**src/rtl/motor_frame_decoder.sv**
```systemverilog
// Byte-frame decoder: SYNC, NUM_MOTORS speed bytes, optional XOR checksum, committed atomically.
// Includes an inter-byte timeout, error pulses and a link-loss failsafe that zeroes the speeds.
module motor_frame_decoder #(
  parameter int         NUM_MOTORS   = 4,
  parameter logic [7:0] SYNC_BYTE    = 8'hFF,
  parameter bit         CHK_EN       = 1'b1,
  parameter int         TIMEOUT_CYC  = 100000,
  parameter int         FAILSAFE_CYC = 5000000
) (
  input  logic                    clk,
  input  logic                    rst,
  input  logic [7:0]              serial,
  input  logic                    received,
  output logic [8*NUM_MOTORS-1:0] motor_speed,
  output logic                    frame_valid,
  output logic                    frame_err,
  output logic                    failsafe,
  output logic                    busy,
  output logic [1:0]              dbg_state
);

  localparam int IDX_W = $clog2(NUM_MOTORS) + 1;
  localparam int GAP_W = $clog2(TIMEOUT_CYC) + 1;
  localparam int FS_W  = $clog2(FAILSAFE_CYC) + 1;

  typedef enum logic [1:0] {
    S_IDLE    = 2'd0,
    S_PAYLOAD = 2'd1,
    S_CHECK   = 2'd2
  } state_t;

  state_t                  r_state, w_state_nxt;
  logic [IDX_W-1:0]        r_index, w_index_nxt;
  logic [7:0]              r_acc, w_acc_nxt;
  logic [7:0]              r_shadow [NUM_MOTORS];
  logic [7:0]              w_shadow_nxt [NUM_MOTORS];
  logic [GAP_W-1:0]        r_gap, w_gap_nxt;
  logic [FS_W-1:0]         r_fs_cnt;
  logic [8*NUM_MOTORS-1:0] r_motor_speed, w_commit_vec;
  logic                    r_frame_valid, r_frame_err, r_failsafe;
  logic                    w_timeout, w_commit, w_bad_chk, w_last;

  always_comb begin
    w_state_nxt  = r_state;
    w_index_nxt  = r_index;
    w_acc_nxt    = r_acc;
    w_shadow_nxt = r_shadow;
    w_gap_nxt    = '0;
    w_commit     = 1'b0;
    w_bad_chk    = 1'b0;
    w_timeout    = (r_state != S_IDLE) && (r_gap == GAP_W'(TIMEOUT_CYC));
    w_last       = (r_index == IDX_W'(NUM_MOTORS - 1));
    case (r_state)
      S_IDLE: begin
        if (received && serial == SYNC_BYTE) begin
          w_state_nxt = S_PAYLOAD;
          w_index_nxt = '0;
          w_acc_nxt   = '0;
        end
      end
      S_PAYLOAD: begin
        // A byte landing on the timeout cycle is dropped with the frame.
        if (w_timeout) begin
          w_state_nxt = S_IDLE;
        end else if (received) begin
          for (int k = 0; k < NUM_MOTORS; k++) begin
            if (r_index == IDX_W'(k)) w_shadow_nxt[k] = serial;
          end
          w_acc_nxt   = r_acc ^ serial;
          w_index_nxt = r_index + 1'b1;
          if (w_last) begin
            if (CHK_EN) begin
              w_state_nxt = S_CHECK;
            end else begin
              w_state_nxt = S_IDLE;
              w_commit    = 1'b1;
            end
          end
        end else begin
          w_gap_nxt = r_gap + 1'b1;
        end
      end
      S_CHECK: begin
        if (w_timeout) begin
          w_state_nxt = S_IDLE;
        end else if (received) begin
          w_state_nxt = S_IDLE;
          if (serial == r_acc) w_commit  = 1'b1;
          else                 w_bad_chk = 1'b1;
        end else begin
          w_gap_nxt = r_gap + 1'b1;
        end
      end
      default: w_state_nxt = S_IDLE;
    endcase
    // Built from the next shadow so the final payload byte is included when there is no checksum.
    for (int k = 0; k < NUM_MOTORS; k++) begin
      w_commit_vec[8*k +: 8] = w_shadow_nxt[k];
    end
  end

  always_ff @(posedge clk or posedge rst) begin
    if (rst) begin
      r_state <= S_IDLE;
      r_index <= '0;
      r_acc   <= '0;
      r_gap   <= '0;
      for (int k = 0; k < NUM_MOTORS; k++) r_shadow[k] <= '0;
    end else begin
      r_state  <= w_state_nxt;
      r_index  <= w_index_nxt;
      r_acc    <= w_acc_nxt;
      r_gap    <= w_gap_nxt;
      r_shadow <= w_shadow_nxt;
    end
  end

  // Commit has priority over a failsafe expiry in the same cycle.
  always_ff @(posedge clk or posedge rst) begin
    if (rst) begin
      r_motor_speed <= '0;
      r_frame_valid <= 1'b0;
      r_frame_err   <= 1'b0;
      r_failsafe    <= 1'b0;
      r_fs_cnt      <= '0;
    end else begin
      r_frame_valid <= w_commit;
      r_frame_err   <= w_timeout | w_bad_chk;
      if (w_commit) begin
        r_motor_speed <= w_commit_vec;
        r_failsafe    <= 1'b0;
        r_fs_cnt      <= '0;
      end else if (FAILSAFE_CYC != 0 && r_fs_cnt != FS_W'(FAILSAFE_CYC)) begin
        r_fs_cnt <= r_fs_cnt + 1'b1;
        if (r_fs_cnt == FS_W'(FAILSAFE_CYC - 1)) begin
          r_failsafe    <= 1'b1;
          r_motor_speed <= '0;
        end
      end
    end
  end

  assign motor_speed = r_motor_speed;
  assign frame_valid = r_frame_valid;
  assign frame_err   = r_frame_err;
  assign failsafe    = r_failsafe;
  assign busy        = (r_state != S_IDLE);
  assign dbg_state   = r_state;

endmodule

```
**config.mk**
```make
export PLATFORM = asap7
export DESIGN_NAME = motor_frame_decoder
export DESIGN_NICKNAME = d
export VERILOG_FILES = /design/src/rtl/motor_frame_decoder.sv
export SDC_FILE = /design/constraint.sdc
export NUM_CORES = 1
export LEC_CHECK = 0
export ABC_CLOCK_PERIOD_IN_PS = 610
export BUFFER_PORTS_ARGS = -buffer_cell BUFx4_ASAP7_75t_R
export CAP_MARGIN = 10
export CORE_ASPECT_RATIO = 1.1
export CORE_MARGIN = 1
export CORE_UTILIZATION = 50
export CORNER = BC
export CTS_BUF_LIST = BUFx16f_ASAP7_75t_R
export CTS_CLUSTER_DIAMETER = 8
export CTS_CLUSTER_SIZE = 8
export DETAILED_ROUTE_END_ITERATION = 12
export HOLD_SLACK_MARGIN = 12.0
export PLACE_DENSITY = 0.69
export REMOVE_ABC_BUFFERS = 1
export SLEW_MARGIN = 40
export SYNTH_ARGS = -nofsm -noshare
export SYNTH_HDL_FRONTEND = slang
export SYNTH_SLANG_ARGS = --single-unit
```
**constraint.sdc**
```tcl
# times in ps, capacitances in fF
create_clock -name clk -period 610 [get_ports clk]
set_input_delay 122 -clock clk [delete_from_list [all_inputs] [get_ports clk]]
set_output_delay 122 -clock clk [all_outputs]
set_load 1 [all_outputs]
```
### Word-level counts from Yosys, hierarchy flattened

Cells that the tools add are included.

* input port bits: 11
* bits in registers: 122
* output and inout bits: 38
* word-level logic and storage cells: 87

* equal/unequal tests: 16
* reduce and logical (&&, ||, !) cells: 12
* bitwise operators: 2
* add/sub/neg operators: 3
* mux-type cells: 41

Operator list (number)
* 32-bit two-way mux: 6
* 8-bit two-way mux: 7
* 18-bit two-way mux: 3
* 24-bit two-way mux: 2
* 24-bit by 1-bit adder with 24-bit output, second input constant: 1
* 24-bit by 23-bit equality test with 1-bit output, second input constant: 1
* 24-bit by 23-bit != test with 1-bit output, second input constant: 1
* 18-bit by 1-bit adder with 18-bit output, second input constant: 1
* 18-bit by 17-bit equality test with 1-bit output, second input constant: 1
* 8-bit one-hot mux with 2 select lines: 1
* 2-bit two-way mux: 6
* 1-bit two-way mux: 11
* 3-bit two-way mux: 3
* 3-bit != test, second input constant: 3
* 8-bit equality test: 1
* 8-bit equality test, second input constant: 1
* 4-bit AND reduction: 2
* 2-bit nonzero test: 4
* 8-bit XOR: 1
* 3-bit by 2-bit equality test with 1-bit output, second input constant: 2
* 2-bit != test, second input constant: 3
* 2-bit one-hot mux with 3 select lines: 1
* 3-bit one-hot mux with 2 select lines: 1
* 3-bit by 1-bit adder with 3-bit output, second input constant: 1
* 9 further kinds: 10

### Depth between registers and ports, before layout

* word-level depth: 7
* gate-level depth with buffers: 9
* mapped depth without buffers: 6

### Worst setup path after synthesis

OpenSTA, ideal clock, no wires.

* path type: input-to-reg
* start: input serial[2]
* end: register r_motor_speed[0], in the netlist motor_speed[0]
* arrival time: 304.7 ps
* cell stages on the path: 8
* path buffers: 3
* setup slack: 289.5 ps
* required time: 594.2 ps
* setup time: 15.8 ps
* path through: XNOR2x2 -> OR4x1 -> OR5x1 -> OR4x1 -> BUFx2 -> BUFx3 -> BUFx2 -> OAI22x1

* cells in the longest elaborated chain, start to end: 7
* elaborated cells on any way between the ends: 9

RTL lines
* from (decl): RTL line 12 `input logic [7:0] serial,`
* 8-bit equality test *: RTL line 88 `if (serial == r_acc) w_commit = 1'b1;`
* 1-bit two-way mux *: RTL line 88
* 1-bit two-way mux *: RTL line 86 `end else if (received) begin`
* 1-bit two-way mux *: RTL line 84 `if (w_timeout) begin`
* 1-bit two-way mux *: RTL line 53 `case (r_state)`
* 2-bit nonzero test (no source line)
* 2-bit AND reduction (no source line)
* to (signal assigned): RTL line 130 `r_motor_speed <= w_commit_vec;`
* to (decl): RTL line 39 `logic [8*NUM_MOTORS-1:0] r_motor_speed, w_commit_vec;`

Every way passes the cells marked *; elsewhere a longest branch is shown, timed or not.
A chain may end at the register's enable or synchronous reset.

### Final worst setup path

* start: input serial[2]
* end: register r_fs_cnt[18]

* cells in the longest elaborated chain, start to end: 6
* elaborated cells on any way between the ends: 7

RTL lines
* 8-bit equality test *: RTL line 88
* 1-bit two-way mux *: RTL line 88
* 1-bit two-way mux *: RTL line 86
* 1-bit two-way mux *: RTL line 84
* 1-bit two-way mux *: RTL line 53
* 24-bit two-way mux or 2-bit nonzero test (tied branches)
* to (signal assigned): RTL line 134 `r_fs_cnt <= r_fs_cnt + 1'b1;`
* to (decl): RTL line 38 `logic [FS_W-1:0] r_fs_cnt;`

Marks and branches as above.

==> flow_summary.toml <==
[placement]
port_buffers = 48
gp_congestion = 0.5268
dpl.hpwl_um = 1017

[grt]
grt_max_degree = 73
grt_pass1_vias = 5168
gr-total-overflow = 0
gr-usage-all-layers_pct = 8.585
grt_pass1_wl_um = 2487

[detailed_routing]
drt-pass1-iter-count = 4
first_iter_violations = 105
antenna_left = 0
vias_per_cell = 6.580
drt-wirelength-per-cell_um = 1.826
num_vias = 5396
routed_wl_um = 1497
drc = 0

[sta]
post-route-min-period_ps = 376.5
slew_headroom_pct = 20.89
hold_viol_final = 0
slew_viol_final = 0
clock.fmax_mhz = 2656
fin_setup_tns_ps = 0
rsz0062_at_grt = "no"
worst_pin_slew_ps = 253.2
worst_clock_skew_ps = 7.568
period_share_pct = 61.72
setup_viol = 0

[cts]
cts.sinks = 122
path_clk_slew_ps = 8
cts_buffers = 17
cts_resized = 0
cts_root_buffer = "BUFx16f"
postCtsHoldBufs = 0
clock_latency_ps = 48
cts_tree = "built"
cts_setup_buffers = 0
htree_levels = 4
cts_buffer_depth = 2

[setup_path]
cp-start-kind = "input port"
cp.arrival_ps = 413
cp_max_fo = 57
required_ps = 646
crit_path_end_kind = "flip-flop"
criticalPathCategory = "input port to flip-flop"

[outcome]
status = "finished, final reports clean"

[yosys]
syn-cell-area_um2 = 83.53
yosys_warnings = 1
ys_ff_latch = 122
post_synth_inst_count = 538
ys_seq_area_share_pct = 55.37
syn_avg_cell_area_um2 = 0.1553
synth_cell_types = 26

[die]
die_w_um = 14.32
fp.dieArea_um2 = 222.8
pin_count = 49
die_y_um = 15.56
start_util_pct = 51.51
core_um2 = 162.2
fp-row-count = 49

[min_path]
hold_class = "flip-flop to flip-flop"

[finish]
final_core_util_pct = 62.79
syn_to_final_growth_pct = 21.91
final_cell_mix = "122 x DFFASRHQNx1, 122 x TIEHIx1, 96 x INVx1"
fin_nets = 720
antenna_cells = 0
final_layout_size_suffix_gt1_share_pct = 19.53

[run]
drv_cap = 0

[power_and_ir_drop]
leakage_nw = 50.91
irDropWorstVdd_mv = 2.217
power_density_mw_per_mm2 = 6598
## sequential cells by signal, summed over array words and instances (netlist names)
name / count
failsafe: 1
frame_err: 1
frame_valid: 1
motor_speed: 32
r_index: 3
r_fs_cnt: 24
r_acc: 8
dbg_state: 2
r_shadow: 32
r_gap: 18
## power by group
group,switching (mW),internal [mW],total (mW)
clock network,0.143,0.261,0.404
registers,0.0107,0.211,0.222
logic,0.0254,0.0201,0.0455
total,0.179,0.493,0.672
## stage by stage
| step | setup WS, ps | instances | hold WS (ps) | power (mW) | instance area [um^2] |
|---|---|---|---|---|---|
| after floorplan | 9.676 | 639 | 37.44 | 0.2621 | 87.31 |
| after global placement | 237.0 | 788 | 38.67 | 0.2696 | 95.47 |
| after detailed placement | 234.1 | 788 | 38.84 | 0.2705 | 95.48 |
| after CTS | 276.9 | 820 | 39.00 | 0.6740 | 101.8 |
| after global routing | 267.6 | 820 | 39.59 | 0.6892 | 101.8 |
| final | 233.5 | 820 | 38.89 | 0.6719 | 101.8 |
## worst paths after layout
path,start,endpoint,slack [ps],cells after the start
min reg2reg,motor_speed[11],motor_speed[11],39,1
min in group asynchronous,rst,r_fs_cnt[1],116,2
max,serial[2],r_fs_cnt[18],233,7
min,motor_speed[11],motor_speed[11],39,1
max reg2reg,r_acc[2],r_fs_cnt[18],277,6
max in group asynchronous,rst,motor_speed[11],388,3
## layout make-up
class / count / area [um^2]
clock inverter: 15 / 0.8894
inverter: 95 / 4.184
fill: 874 / 60.35
sequential: 122 / 46.25
clock buffer: 17 / 5.453
timing repair buffer: 51 / 5.220
tie: 122 / 5.336
multi-input combinational: 300 / 31.64
tap: 98 / 2.858
## metal layers
| metal | vias to the layer above | GRT usage, % | wire, um |
|---|---|---|---|
| M1 | 2017 | - | - |
| M2 | 3074 | 19.56 | 573 |
| M3 | 256 | 17.15 | 769 |
| M4 | 49 | 2.596 | 113 |
| M5 | 0 | 2.926 | 40 |
| M6 | 0 | 0 | 0 |
| M7 | - | 0 | 0 |
## critical path, cell delays in order
cell	delay, ps
BUFx4	18
XNOR2x2	25
OR4x1	26
OR5x1	29
OR4x2	37
BUFx3	33
AND2x2	50
## synth_stat cells
library cell	count	area, um^2
DFFASRHQNx1	122	46.25
INVx1	95	4.155
AND3x1	69	6.036
AO21x1	44	3.849
OAI22x1	32	4.666
OAI21x1	22	2.566
NAND2x1	21	1.837
AND2x2	19	1.662
BUFx2	16	1.166
OR3x1	13	1.137
XOR2x2	13	2.085
AND4x1	11	1.123
OR2x2	11	0.9623
XNOR2x2	10	1.604
NOR2x1	8	0.6998
OR4x1	8	0.8165
OR5x1	6	0.6998
AOI211x1	4	0.6998
BUFx3	4	0.3499
OA21x2	3	0.3062
AND5x1	2	0.2333
AND2x4	1	0.1458
AOI21x1	1	0.1166
NAND3x1	1	0.1604
NOR3x1	1	0.1604
TIEHIx1	1	0.04374
## logic make-up (layout without fill, tap and decap cells)
| kind of cell | count (synthesis) | after routing | share of synthesized area [%] |
|---|---|---|---|
| AO/OA/AOI/OAI | 106 | 106 | 14.61 |
| XOR/XNOR | 23 | 23 | 4.416 |
| buffers and inverters | 115 | 178 | 6.790 |
| flip-flops | 122 | 122 | 55.37 |
| other | 1 | 122 | 0.05237 |
| AND/OR/NAND/NOR | 171 | 171 | 18.76 |
No activity file was read; power rests on OpenSTA's default activity.
